**src/rtl/keypad_pkg.sv**
```systemverilog
// rtl/keypad_pkg.sv - shared types and constants for the keypad scanner
// Contents: FSM state enum, column strobe encoding, key map, row priority helper.
package keypad_pkg;

    typedef enum logic [1:0] {
        ST_SCAN,
        ST_DEB_PRESS,
        ST_PRESSED,
        ST_DEB_REL
    } kp_state_e;

    // Active-low one-hot column strobes, indexed by column number.
    localparam logic [3:0] COL_STROBE_N [4] = '{4'b1110, 4'b1101, 4'b1011, 4'b0111};

    // KEYMAP[row][col]
    localparam logic [3:0] KEYMAP [4][4] = '{
        '{4'h1, 4'h2, 4'h3, 4'hA},
        '{4'h4, 4'h5, 4'h6, 4'hB},
        '{4'h7, 4'h8, 4'h9, 4'hC},
        '{4'h0, 4'hF, 4'hE, 4'hD}
    };

    // Dwell periods between auto-repeat keys while a key is held.
    localparam int REPEAT_DWELLS = 16;

    // Lowest-numbered low row wins when several rows are pressed together.
    function automatic logic [1:0] low_row_idx(input logic [3:0] rows_n);
        if (!rows_n[0]) return 2'd0;
        if (!rows_n[1]) return 2'd1;
        if (!rows_n[2]) return 2'd2;
        return 2'd3;
    endfunction

endpackage

```
**src/rtl/kp_sync.sv**
```systemverilog
// rtl/kp_sync.sv - 4-bit two-flop synchronizer, resets to all ones
// Ports: clk, clr_n (async active-low), d (asynchronous in), q (synchronized out).
module kp_sync (
    input  logic       clk,
    input  logic       clr_n,
    input  logic [3:0] d,
    output logic [3:0] q
);

    logic [3:0] meta;

    always_ff @(posedge clk or negedge clr_n) begin
        if (!clr_n) begin
            meta <= 4'hF;
            q    <= 4'hF;
        end else begin
            meta <= d;
            q    <= meta;
        end
    end

endmodule

```
**src/rtl/keypad_scan.sv**
```systemverilog
// rtl/keypad_scan.sv - 4x4 matrix keypad scanner with debounce and valid/ready key output
// Ports: clk, clr_n (async active-low), row_n (async row sense), col_n (column strobe),
//        key_code/key_valid/key_ready (key handshake), key_held, overrun (sticky).
// Build option: KEYPAD_REPEAT_EN adds auto-repeat while a key is held.
module keypad_scan
    import keypad_pkg::*;
#(
    parameter int SCAN_DIV   = 50000,
    parameter int DEBOUNCE_N = 8
) (
    input  logic       clk,
    input  logic       clr_n,
    input  logic [3:0] row_n,
    output logic [3:0] col_n,
    output logic [3:0] key_code,
    output logic       key_valid,
    input  logic       key_ready,
    output logic       key_held,
    output logic       overrun
);

    localparam int DIV_W = (SCAN_DIV > 1) ? $clog2(SCAN_DIV) : 1;
    localparam int DEB_W = $clog2(DEBOUNCE_N + 1);
    localparam logic [DIV_W-1:0] DIV_LAST = DIV_W'(SCAN_DIV - 1);
    localparam logic [DEB_W-1:0] DEB_LAST = DEB_W'(DEBOUNCE_N - 1);

    kp_state_e        state, state_nxt;
    logic [3:0]       row_sync;
    logic [DIV_W-1:0] div_cnt;
    logic [1:0]       col_idx;
    logic [DEB_W-1:0] deb_cnt, deb_cnt_nxt;
    logic [3:0]       first_n;
    logic             dwell_end, any_low;
    logic             adv_col, capture, accept, rel_done;
    logic [3:0]       accept_code;

    kp_sync u_sync (
        .clk   (clk),
        .clr_n (clr_n),
        .d     (row_n),
        .q     (row_sync)
    );

    assign dwell_end = (div_cnt == DIV_LAST);
    assign any_low   = ~&row_sync;
    assign col_n     = COL_STROBE_N[col_idx];

`ifdef KEYPAD_REPEAT_EN
    logic [3:0] rep_cnt;
    logic       rep_fire;
    assign rep_fire = dwell_end && (rep_cnt == 4'(REPEAT_DWELLS - 1));

    // Counts dwell periods spent in PRESSED; restarts whenever PRESSED is left or a repeat fires.
    always_ff @(posedge clk or negedge clr_n) begin
        if (!clr_n) begin
            rep_cnt <= '0;
        end else if (state != ST_PRESSED || state_nxt != ST_PRESSED || rep_fire) begin
            rep_cnt <= '0;
        end else if (dwell_end) begin
            rep_cnt <= rep_cnt + 4'd1;
        end
    end
`endif

    always_ff @(posedge clk or negedge clr_n) begin
        if (!clr_n) state <= ST_SCAN;
        else        state <= state_nxt;
    end

    // Every decision happens at a dwell-end sample; the first sample of a
    // candidate press counts toward the DEBOUNCE_N run.
    always_comb begin
        state_nxt   = state;
        deb_cnt_nxt = deb_cnt;
        adv_col     = 1'b0;
        capture     = 1'b0;
        accept      = 1'b0;
        rel_done    = 1'b0;
        accept_code = KEYMAP[low_row_idx(row_sync)][col_idx];
        if (dwell_end) begin
            case (state)
                ST_SCAN: begin
                    if (any_low) begin
                        capture = 1'b1;
                        if (DEBOUNCE_N <= 1) begin
                            accept    = 1'b1;
                            state_nxt = ST_PRESSED;
                        end else begin
                            state_nxt   = ST_DEB_PRESS;
                            deb_cnt_nxt = DEB_W'(1);
                        end
                    end else begin
                        adv_col = 1'b1;
                    end
                end
                ST_DEB_PRESS: begin
                    if (row_sync != first_n) begin
                        state_nxt   = ST_SCAN;
                        deb_cnt_nxt = '0;
                    end else if (deb_cnt == DEB_LAST) begin
                        accept      = 1'b1;
                        state_nxt   = ST_PRESSED;
                        deb_cnt_nxt = '0;
                    end else begin
                        deb_cnt_nxt = deb_cnt + DEB_W'(1);
                    end
                end
                ST_PRESSED: begin
                    if (!any_low) begin
                        if (DEBOUNCE_N <= 1) begin
                            state_nxt = ST_SCAN;
                            rel_done  = 1'b1;
                        end else begin
                            state_nxt   = ST_DEB_REL;
                            deb_cnt_nxt = DEB_W'(1);
                        end
                    end
`ifdef KEYPAD_REPEAT_EN
                    else if (rep_fire) begin
                        accept      = 1'b1;
                        accept_code = key_code;
                    end
`endif
                end
                ST_DEB_REL: begin
                    if (any_low) begin
                        state_nxt   = ST_PRESSED;
                        deb_cnt_nxt = '0;
                    end else if (deb_cnt == DEB_LAST) begin
                        state_nxt   = ST_SCAN;
                        rel_done    = 1'b1;
                        deb_cnt_nxt = '0;
                    end else begin
                        deb_cnt_nxt = deb_cnt + DEB_W'(1);
                    end
                end
                default: begin
                    state_nxt   = ST_SCAN;
                    deb_cnt_nxt = '0;
                end
            endcase
        end
    end

    always_ff @(posedge clk or negedge clr_n) begin
        if (!clr_n) begin
            div_cnt   <= '0;
            col_idx   <= 2'd0;
            deb_cnt   <= '0;
            first_n   <= 4'hF;
            key_code  <= 4'h0;
            key_valid <= 1'b0;
            key_held  <= 1'b0;
            overrun   <= 1'b0;
        end else begin
            div_cnt <= dwell_end ? '0 : div_cnt + DIV_W'(1);
            deb_cnt <= deb_cnt_nxt;
            if (adv_col) col_idx <= col_idx + 2'd1;
            if (capture) first_n <= row_sync;
            // A new key beats a same-edge handshake; overwriting an unconsumed key is an overrun.
            if (accept) begin
                key_code  <= accept_code;
                key_valid <= 1'b1;
                if (key_valid && !key_ready) overrun <= 1'b1;
            end else if (key_valid && key_ready) begin
                key_valid <= 1'b0;
            end
            if (accept)        key_held <= 1'b1;
            else if (rel_done) key_held <= 1'b0;
        end
    end

endmodule

```
**config.mk**
```make
export PLATFORM = ihp-sg13g2
export DESIGN_NAME = keypad_scan
export DESIGN_NICKNAME = d
export VERILOG_FILES = /design/src/rtl/keypad_pkg.sv /design/src/rtl/kp_sync.sv /design/src/rtl/keypad_scan.sv
export SDC_FILE = /design/constraint.sdc
export NUM_CORES = 1
export LEC_CHECK = 0
export ABC_AREA = 1
export ABC_CLOCK_PERIOD_IN_PS = 1930
export BUFFER_PORTS_ARGS = -buffer_cell sg13g2_buf_2
export CORE_MARGIN = 25
export CORE_UTILIZATION = 55
export CTS_CLUSTER_DIAMETER = 200
export CTS_CLUSTER_SIZE = 7
export DETAILED_ROUTE_END_ITERATION = 6
export GPL_TIMING_DRIVEN = 0
export PLACE_DENSITY = 0.83
export SLEW_MARGIN = 20
export SYNTH_ARGS = -nofsm -noshare
export SYNTH_HDL_FRONTEND = slang
export SYNTH_SLANG_ARGS = --single-unit
```
**constraint.sdc**
```tcl
create_clock -name clk -period 1.93 [get_ports clk]
set_input_delay 0.193 -clock clk [delete_from_list [all_inputs] [get_ports clk]]
set_output_delay 0.193 -clock clk [all_outputs]
set_load 0.01 [all_outputs]
```
Yosys cells after proc, flatten, opt, wreduce, memory -nomap -nowiden:

Index checks and enable logic that the tools add are counted.

* bits in registers: 43
* bits of input ports: 7
* output and inout bits: 11
* word-level logic and storage cells: 89

* add/sub/neg operators: 3
* order comparisons: 2
* eq/ne operators: 10
* multiplexer cells: 51
* bitwise gates (word level): 2
* reduce and logical (&&, ||, !) cells: 10

Operators by type and width (number)
* 16-bit two-way mux: 3
* 4-bit two-way mux: 9
* 16-bit binary-select mux with 2-bit select: 1
* 2-bit two-way mux: 12
* 1-bit two-way mux: 22
* 16-bit by 1-bit adder with 16-bit output (second input constant): 1
* 4-bit binary-select mux with 2-bit select: 2
* 16-bit equality test (second input constant): 1
* 4-bit one-hot mux with 4 select lines: 1
* 2-bit one-hot mux with 4 select lines: 1
* 3-bit greater-or-equal comparator (second input constant): 2
* 3-bit inequality test (second input constant): 2
* 2-bit inverter with 3-bit output: 2
* 5-bit AND reduction: 1
* 4-bit by 1-bit adder with 4-bit output (second input constant): 1
* 2-bit equality test (second input constant): 2
* 4-bit by 3-bit equality test with 1-bit output (second input constant): 1
* 2-bit inequality test (second input constant): 2
* 4-bit inequality test: 1
* 4-bit AND reduction: 1
* 2-bit nonzero test: 2
* 3-bit AND reduction: 1
* 2-bit by 1-bit adder with 2-bit output (second input constant): 1
* 2-bit by 1-bit equality test with 1-bit output (second input constant): 1
* other kinds (4): 5

Longest topological paths before layout:

Gate-level depths: netlist of the first run.

* depth in word-level cells: 14
* depth in mapped cells: 9
* mapped depth without buffers: 9

By module:

Synthesis of the first run repeated with hierarchy kept, for this count alone.

* cells, all modules: 208
* area, all modules: 3529.0 µm²

Modules (own cells, without submodules)
* keypad_scan: times used 1, cells an instance 192, area an instance 3079.0 µm², sequential area each 1714.6 µm²
* kp_sync: times used 1, cells an instance 16, area an instance 450.0 µm², sequential area each 391.9 µm²

Worst setup path before layout of the first run:

OpenSTA, ideal clock, no wires.

* kind: register to register
* start: register div_cnt[0]
* end: register div_cnt[15]
* setup time: 0.119 ns
* data arrival time: 1.290 ns
* required time: 1.811 ns
* slack: 0.521 ns
* stages on the path, launching flop included: 10
* buffers on the path: 0
* period minus slack after synthesis: 1.409 ns
* cell sequence: dfrbpq_1 -> nand2_2 -> nor3_2 -> nand4_1 -> nor3_2 -> nand3_1 -> nor3_2 -> nand2_2 -> nand2b_2 -> nor2b_2

* longest elaborated chain between the ends: 2
* elaborated cells on any way between the ends: 3
* classes of those cells: 1 x add/sub; 1 x eq/ne; 1 x mux

RTL lines
* start: declaration: line keypad_scan.sv:29 `logic [DIV_W-1:0] div_cnt;`
* start signal: assignment: line keypad_scan.sv:156 `div_cnt <= dwell_end ? '0 : div_cnt + DIV_W'(1);`
* 16-bit by 1-bit adder with 16-bit output or 16-bit equality test (tied branches): line keypad_scan.sv:156, keypad_scan.sv:44
* 16-bit two-way mux *: line keypad_scan.sv:156

Every way passes the cells marked *; elsewhere a longest branch is shown, timed or not.
A chain may end at the register's enable or synchronous reset.

Final worst setup path of the first run:

Same ends and word-level chain as after synthesis.

==> summary.txt, run 1 <==
Max VDD drop = 0.00340 V
Metal3 wire length = 2.09 mm
Tot GR Track Use = 4.44%
Final worst setup slack = 270 ps
Maxcap violations = 0
Place WS = 302 ps
Wire length on Metal4 = 105 microns
WL/cell = 20.7 microns
Metal2 Wirelength = 2.69 mm
Most frequent cell after synthesis = dfrbpq_1
Core Util, Final = 64.3%
Final WL = 4.88 mm
Synth-to-layout area growth = 10.9%
Root Driver = buf_4
Status = finished, final reports clean
Die H = 129 microns
Post-CTS Setup Inserts = 0
Fmax = 602 MHz
Area of all placed cells without fillers = 0.00383 sq mm
Hold_sp = row_n[2]
Multi-input gate area = 0.00116 sq mm
Final ANT Viol Nets = 0
Initial Util = 58.0%
Crit Path Class = reg2reg
Sequential area share after synthesis = 61.1%
Mux share of post-synthesis cell area = 0.526%
Gpl congestion = 0.442
GR Overflow Total = 0
Reg2reg start = div_cnt[0]
Largest net degree at the start of global routing = 9
Longest Clk Path Bufs = 2
Filler instances = 287
Skew final = 4.04 ps
Final Cycle Share = 86.0%
Worst skew pair latency = 220 ps
Tot Pwr = 1.60 mW
Initial antenna violation count = 0
Top-area cell type share of the netlist area = 61.1%
Nets = 240
Yosys Warn Count = 1
Core area = 0.00595 sq mm
Tmin final = 1660 ps
Synth Register Bits = 43
Synth Instances = 196
Compound-Gate Fraction of Synth Area = 9.47%
Worst min path class = in2reg
Vias = 1340
Synth top area cells = dfrbpq_1, nand2_1, o21ai_1
H-tree levels = 3
Global-route wire length before repair = 7.96 mm
Clock tree sinks = 43
CTS tree = built
PostCTS Resize Cnt = 0
Final hold violation count = 0
Ports = 18
Kind of start point of the critical path = register
Die Wd = 129 microns
Share of cells above drive strength 1 = 14.8%
Number of buffers inserted by port buffering = 17
Largest fanout on the critical path = 5
Setup tns final = 0 ps
CP endpoint kind = register
Worst path required time = 2030 ps
Reg clk slew, reported paths = 40 ps
Crit. Startpoint = div_cnt[0]
Routed vias/inst = 5.68
FF+latch area = 0.00211 sq mm
Pins over their fanout limit = 0
Fin. max-slew vios = 0
Synth top cells by count = dfrbpq_1, inv_1, nand2_1
ANT cells = 0
Lkg Pwr = 152 nW
Largest family of logic cells by synthesized area = simple AND/OR/NAND/NOR gates
Vias in the first global route = 1412
Top FF cell, synth = dfrbpq_1
Cell area after synthesis = 0.00345 sq mm
Synth cell types = 27
Mean post-synth cell area = 17.6 sq um
Worst slew pin tran = 312 ps
RSZ-0062 raised after global routing = false
Rows = 20
HPWL Detailed = 3.67 mm
Taps Inserted = 0
Area after DPL = 0.00367 sq mm
Slew headroom = 87.5%
DIE AREA = 0.0167 sq mm
Number of remaining DRC errors = 0
Simple logic cell fraction of the synthesized area = 19.3%
Drt first pass iters = 4
Synth Net Count = 203
1st-iter DRT viols = 52
WP data arrival = 1760 ps
XOR/XNOR Fraction of Synth Area = 4.21%
CTS buffer count = 9
PwrDens = 418 mW/mm^2
Hold_buf cts = 0
Setup Viol. Count Final = 0
Cell taking the most area after synthesis = dfrbpq_1
logic make-up (layout without fill, tap and decap cells):
family                 count (synthesis)  after routing
AO/OA/AOI/OAI                         34             34
XOR/XNOR                              10             10
buffers and inverters                 33             73
flip-flops                            43             43
multiplexers                           1              1
AND/OR/NAND/NOR                       75             75
metrics by stage:
stage	hold slack, ps	cells
2_1_floorplan	184	196
3_3_place_gp	185	213
3_5_place_dp	184	222
4_1_cts	60.2	236
5_1_grt	43.7	236
6_report	75.0	236
state kept, by name, indices dropped and copies added, names as in the netlist, 2 cells and up:
register / cells
div_cnt: 16
deb_cnt: 4
first_n: 4
key_code: 4
u_sync.meta: 4
u_sync.q: 4
col_idx: 2
state: 2
cell type report:
class / count / area share [%]
Sequential cell: 43 / 55.0
Multi-Input combinational cell: 120 / 30.2
Timing Repair Buffer: 26 / 5.74
Inverter: 30 / 4.31
Clock buffer: 9 / 3.41
Clock inverter: 5 / 0.711
Buffer: 3 / 0.569
placed cells by master, fill, tap and decap left out, drive strengths merged, types with 2 or more instances in the layout:
cell type / synthesis / layout
nand2b: 4 / 4
xor2: 5 / 5
xnor2: 5 / 5
a22oi: 3 / 3
nand4: 3 / 3
nor2: 13 / 13
a21o: 2 / 2
dfrbpq: 43 / 43
o21ai: 19 / 19
inv: 30 / 35
and2: 3 / 3
nor3: 15 / 15
nand2: 26 / 26
buf: 3 / 38
nand3: 4 / 4
nor2b: 4 / 4
a21oi: 9 / 9
where the power goes:
part           switching, mW  total, mW  internal [mW]
registers            0.00326       1.20           1.20
logic                 0.0196     0.0298         0.0102
clock network          0.191      0.370          0.179
total                  0.213       1.60           1.39
per-layer routing:
layer	vias to the layer above	share of wire (%)	track usage (%)
Metal3	18	43	7.00
Metal4	0	2.2	0
Metal5	-	0	0
Metal2	577	55	11.2
Metal1	745	-	-
worst paths after layout:
kind                                  endpoint  slack (ps)  cells past startpoint
max in group asynchronous       u_sync.meta[2]        1140                      4
min in group asynchronous          u_sync.q[0]         290                      2
worst min register to register     u_sync.q[1]         190                      0
worst min-delay path            u_sync.meta[2]          80                      2
worst max-delay path               div_cnt[15]         270                      9
worst max register to register     div_cnt[15]         270                      9
worst max-delay path, stage by stage, from the launching register on:
cell,delay [ps]
dfrbpq_1,220
nand2_2,90
nor3_2,150
nand4_1,260
nor3_2,190
nand3_1,230
nor3_2,190
nand2_2,90
nand2b_2,40
nor2b_2,90
No activity file was read; power rests on OpenSTA's default activity.
==> run 2: changes to the inputs <==
- CORE_UTILIZATION: 55 -> 57
- PLACE_DENSITY: 0.83 -> 0.85
==> run 2 against run 1 <==
Net effect:
- non-clock buffer count unchanged
- first-iteration DRC count stayed put
- via count is 3.7% higher
- critical path type unchanged
- critical endpoint unchanged
- largest cell class unchanged
==> summary.txt, run 2 (synthesis gave the netlist of run 1 again) <==
H-tree levels = 3
Wire length on Metal4 = 258 microns
Top Family by Delay on Critical Path = simple AND/OR/NAND/NOR gates
Post-CTS Setup Inserts = 0
Setup tns final = 0 ps
Nets = 240
Fmax = 607 MHz
WHS Path Cells = 2
Final worst setup slack = 282 ps
Fin. max-slew vios = 0
Rows = 20
Worst path required time = 2040 ps
Max VDD drop = 0.00443 V
Largest fanout on the critical path = 5
GR Overflow Total = 0
Final Cycle Share = 85.4%
Kind of start point of the critical path = register
Hold_sp = row_n[1]
Gpl congestion = 0.489
Pins over their fanout limit = 0
Vias = 1390
RSZ-0062 raised after global routing = false
Final WL = 4.64 mm
Routed vias/inst = 5.89
Die Wd = 128 microns
Slowest-stage cell, CP = nand4_1
Largest net degree at the start of global routing = 9
WP data arrival = 1750 ps
Final ANT Viol Nets = 0
Share of cells above drive strength 1 = 14.8%
Drt first pass iters = 4
Taps Inserted = 0
Synth-to-layout area growth = 10.9%
Number of buffers inserted by port buffering = 17
Root Driver = buf_4
Tot GR Track Use = 4.22%
Ports = 18
Maxcap violations = 0
Most numerous cell on the critical path = nor3_2
1st-iter DRT viols = 52
Worst slew pin tran = 342 ps
Crit Path Class = reg2reg
Most frequent cells in the layout = dfrbpq_1, inv_1, nand2_1
Initial Util = 59.0%
WHS Endpoint = u_sync.meta[1]
Worst min path class = in2reg
CTS buffer count = 9
Skew final = 2.86 ps
Commonest non-fill, non-tap cell in the layout = dfrbpq_1
CP Cell Sequence = nand2_2 > nor3_2 > nand4_1 > nor3_2 > nand3_1 > nor3_2 > nand2_2 > nand2b_2 > nor2b_2
Lkg Pwr = 149 nW
Area of all placed cells without fillers = 0.00383 sq mm
WL/cell = 19.6 microns
Slew headroom = 86.4%
Max reg flops = 16
Initial antenna violation count = 0
Worst skew pair latency = 220 ps
Clock tree sinks = 43
PwrDens = 417 mW/mm^2
Core area = 0.00584 sq mm
Die H = 128 microns
CP endpoint kind = register
Status = finished, final reports clean
Final hold violation count = 0
Reg clk slew, reported paths = 40 ps
DIE AREA = 0.0163 sq mm
Critical path's largest stage delay = 260 ps
Place WS = 267 ps
CP bufs+invs = 0
Global-route wire length before repair = 7.55 mm
Tmin final = 1650 ps
Metal2 Wirelength = 2.33 mm
Hold_buf cts = 0
Setup Viol. Count Final = 0
Reg2reg start = div_cnt[0]
CTS tree = built
Area after DPL = 0.00367 sq mm
Biggest register = div_cnt
Metal3 wire length = 2.04 mm
Vias in the first global route = 1339
R2R cell count = 9
ANT cells = 0
PostCTS Resize Cnt = 0
Number of remaining DRC errors = 0
Longest Clk Path Bufs = 2
HPWL Detailed = 3.52 mm
WHS = 75.8 ps
R2r setup slk = 280 ps
RR Endpoint = div_cnt[15]
## run 2: cell counts in the layout (fill, tap and decap cells not counted)
No cell type changed its count.
## run 2: per-stage QoR
step | util (%) | power [mW] | std cells
after detailed placement | 62.8 | 1.24 | 222
after CTS | 65.5 | 1.61 | 236
after global placement | 61.7 | 1.24 | 213
after global routing | 65.5 | 1.64 | 236
after floorplan | - | 1.22 | 196
final | 65.5 | 1.60 | 236
## run 2: cell type report
class                           instances  area [sq um]
Buffer                                  3          21.8
Clock buffer                            9           131
Clock inverter                          5          27.2
Fill cell                             266          2020
Inverter                               30           165
Multi-Input combinational cell        120          1160
Sequential cell                        43          2110
Timing Repair Buffer                   26           220
## run 2: layer usage
| metal | track usage (%) | up-vias | part of all wire (%) |
|---|---|---|---|
| Metal3 | 6.32 | 38 | 44 |
| Metal1 | - | 748 | - |
| Metal2 | 11.1 | 604 | 50 |
| Metal4 | 0 | 0 | 5.6 |
| Metal5 | 0 | - | 0 |
## run 2: worst max-delay path by stage
| stage | startpoint | end | slack, ps | cells past startpoint |
|---|---|---|---|---|
| detailed placement | div_cnt[0] | div_cnt[15] | 270 | 9 |
| finish | div_cnt[0] | div_cnt[15] | 280 | 9 |
| CTS | div_cnt[0] | div_cnt[15] | 250 | 9 |
| global placement | div_cnt[0] | first_n[3] | 360 | 7 |
| global route | div_cnt[0] | div_cnt[15] | 60 | 9 |
| floorplan | div_cnt[0] | div_cnt[15] | 520 | 9 |
## run 2: power breakdown
part	total, mW	switching, mW	internal [mW]
Clock	0.367	0.188	0.179
Combinational	0.0296	0.0194	0.0102
Sequential	1.20	0.00332	1.20
==> run 3: changes to the inputs <==
- MAX_ROUTING_LAYER: not set -> Metal4
==> run 3 against run 2 <==
Net effect:
- global-route usage grew 1.7 points
- routed wire length grew 0.80%
- sequential power is essentially flat
- combinational power is essentially flat
- non-clock buffer count is the same
- fmax shrank 2.2%
- highest routed layer unchanged
- worst setup slack lost 36 ps
- count of clock-buffer cells in the layout is the same
- design area is the same
==> summary.txt, run 3 (synthesis gave the netlist of run 1 again) <==
CTS tree = built
Final WL = 4.67 mm
CP Cell Sequence = nand2_2 > nor3_2 > nand4_1 > nor3_2 > nand3_1 > nor3_2 > nand2_2 > nand2b_2 > nor2b_2
CP endpoint kind = register
Fmax = 594 MHz
Most numerous cell on the critical path = nor3_2
CP bufs+invs = 0
Final hold violation count = 0
Biggest register = div_cnt
Reg clk slew, reported paths = 40 ps
WP data arrival = 1790 ps
Worst slew pin tran = 339 ps
Fin. max-slew vios = 0
Kind of start point of the critical path = register
Setup Viol. Count Final = 0
Vias = 1387
Crit Path Class = reg2reg
Ports = 18
Clock tree sinks = 43
Root Driver = buf_4
WL/cell = 19.8 microns
Largest fanout on the critical path = 5
Tot GR Track Use = 5.87%
Top Family by Delay on Critical Path = simple AND/OR/NAND/NOR gates
Worst skew pair latency = 220 ps
Nets = 240
H-tree levels = 3
Critical path's largest stage delay = 270 ps
PwrDens = 418 mW/mm^2
Metal2 Wirelength = 2.43 mm
CTS buffer count = 9
Longest Clk Path Bufs = 2
Synth-to-layout area growth = 10.9%
Wire length on Metal4 = 188 microns
RSZ-0062 raised after global routing = false
Max reg flops = 16
Number of buffers inserted by port buffering = 17
Taps Inserted = 0
Rows = 20
Die H = 128 microns
Final Cycle Share = 87.3%
Worst min path class = in2reg
Maxcap violations = 0
Hold_buf cts = 0
Commonest non-fill, non-tap cell in the layout = dfrbpq_1
ANT cells = 0
Metal3 wire length = 2.05 mm
Initial Util = 59.0%
Vias in the first global route = 1341
DIE AREA = 0.0163 sq mm
Worst path required time = 2040 ps
Largest net degree at the start of global routing = 9
Pins over their fanout limit = 0
Core area = 0.00584 sq mm
Slowest-stage cell, CP = nand4_1
Final ANT Viol Nets = 0
Most frequent cells in the layout = dfrbpq_1, inv_1, nand2_1
Skew final = 3.21 ps
Share of cells above drive strength 1 = 14.8%
Drt first pass iters = 4
Slew headroom = 86.5%
Max VDD drop = 0.00446 V
Area after DPL = 0.00367 sq mm
HPWL Detailed = 3.52 mm
R2r setup slk = 250 ps
Status = finished, final reports clean
Gpl congestion = 0.602
Setup tns final = 0 ps
Post-CTS Setup Inserts = 0
Global-route wire length before repair = 7.60 mm
Die Wd = 128 microns
1st-iter DRT viols = 66
Lkg Pwr = 149 nW
Initial antenna violation count = 0
Tmin final = 1680 ps
Area of all placed cells without fillers = 0.00383 sq mm
Routed vias/inst = 5.88
GR Overflow Total = 0
PostCTS Resize Cnt = 0
Number of remaining DRC errors = 0
[run 3: cell counts in the layout (fill, tap and decap cells not counted)]
Identical to the previous run, type by type.
[run 3: path summary, 6_finish.rpt]
kind | to | start | cells after the start
worst max register to register | div_cnt[15] | div_cnt[0] | 9
worst min-delay path | u_sync.meta[1] | row_n[1] | 2
max in group asynchronous | div_cnt[0] | clr_n | 3
worst max-delay path | div_cnt[15] | div_cnt[0] | 9
min in group asynchronous | state[1] | clr_n | 2
worst min register to register | u_sync.q[0] | u_sync.meta[0] | 0
[run 3: power by group]
part | switching (mW) | internal (mW) | total [mW]
Clock | 0.190 | 0.179 | 0.369
Sequential | 0.00333 | 1.20 | 1.20
Combinational | 0.0195 | 0.0102 | 0.0296
Total | 0.213 | 1.39 | 1.60
[run 3: cell type report]
type	count	area [sq um]
clock inverter	5	27.2
fill	266	2020
buffer	3	21.8
sequential	43	2110
clock buffer	9	131
timing repair buffer	26	220
multi-input combinational	120	1160
inverter	30	165
[run 3: layer usage]
| metal | track usage [%] | vias to the layer above | share of wire [%] |
|---|---|---|---|
| Metal4 | 0 | 0 | 4.0 |
| Metal5 | - | - | 0 |
| Metal2 | 11.1 | 611 | 52 |
| Metal3 | 6.32 | 28 | 44 |
| Metal1 | - | 748 | - |
[run 3: through the flow]
stage	hold slack, ps	setup WS (ps)	cells	utilization (%)	power (mW)
after CTS	65.6	249	236	65.5	1.61
after detailed placement	184	267	222	62.8	1.24
final	71.7	245	236	65.5	1.60
after global routing	55.5	53.9	236	65.5	1.64
after global placement	184	356	213	61.7	1.24
after floorplan	184	521	196	-	1.22
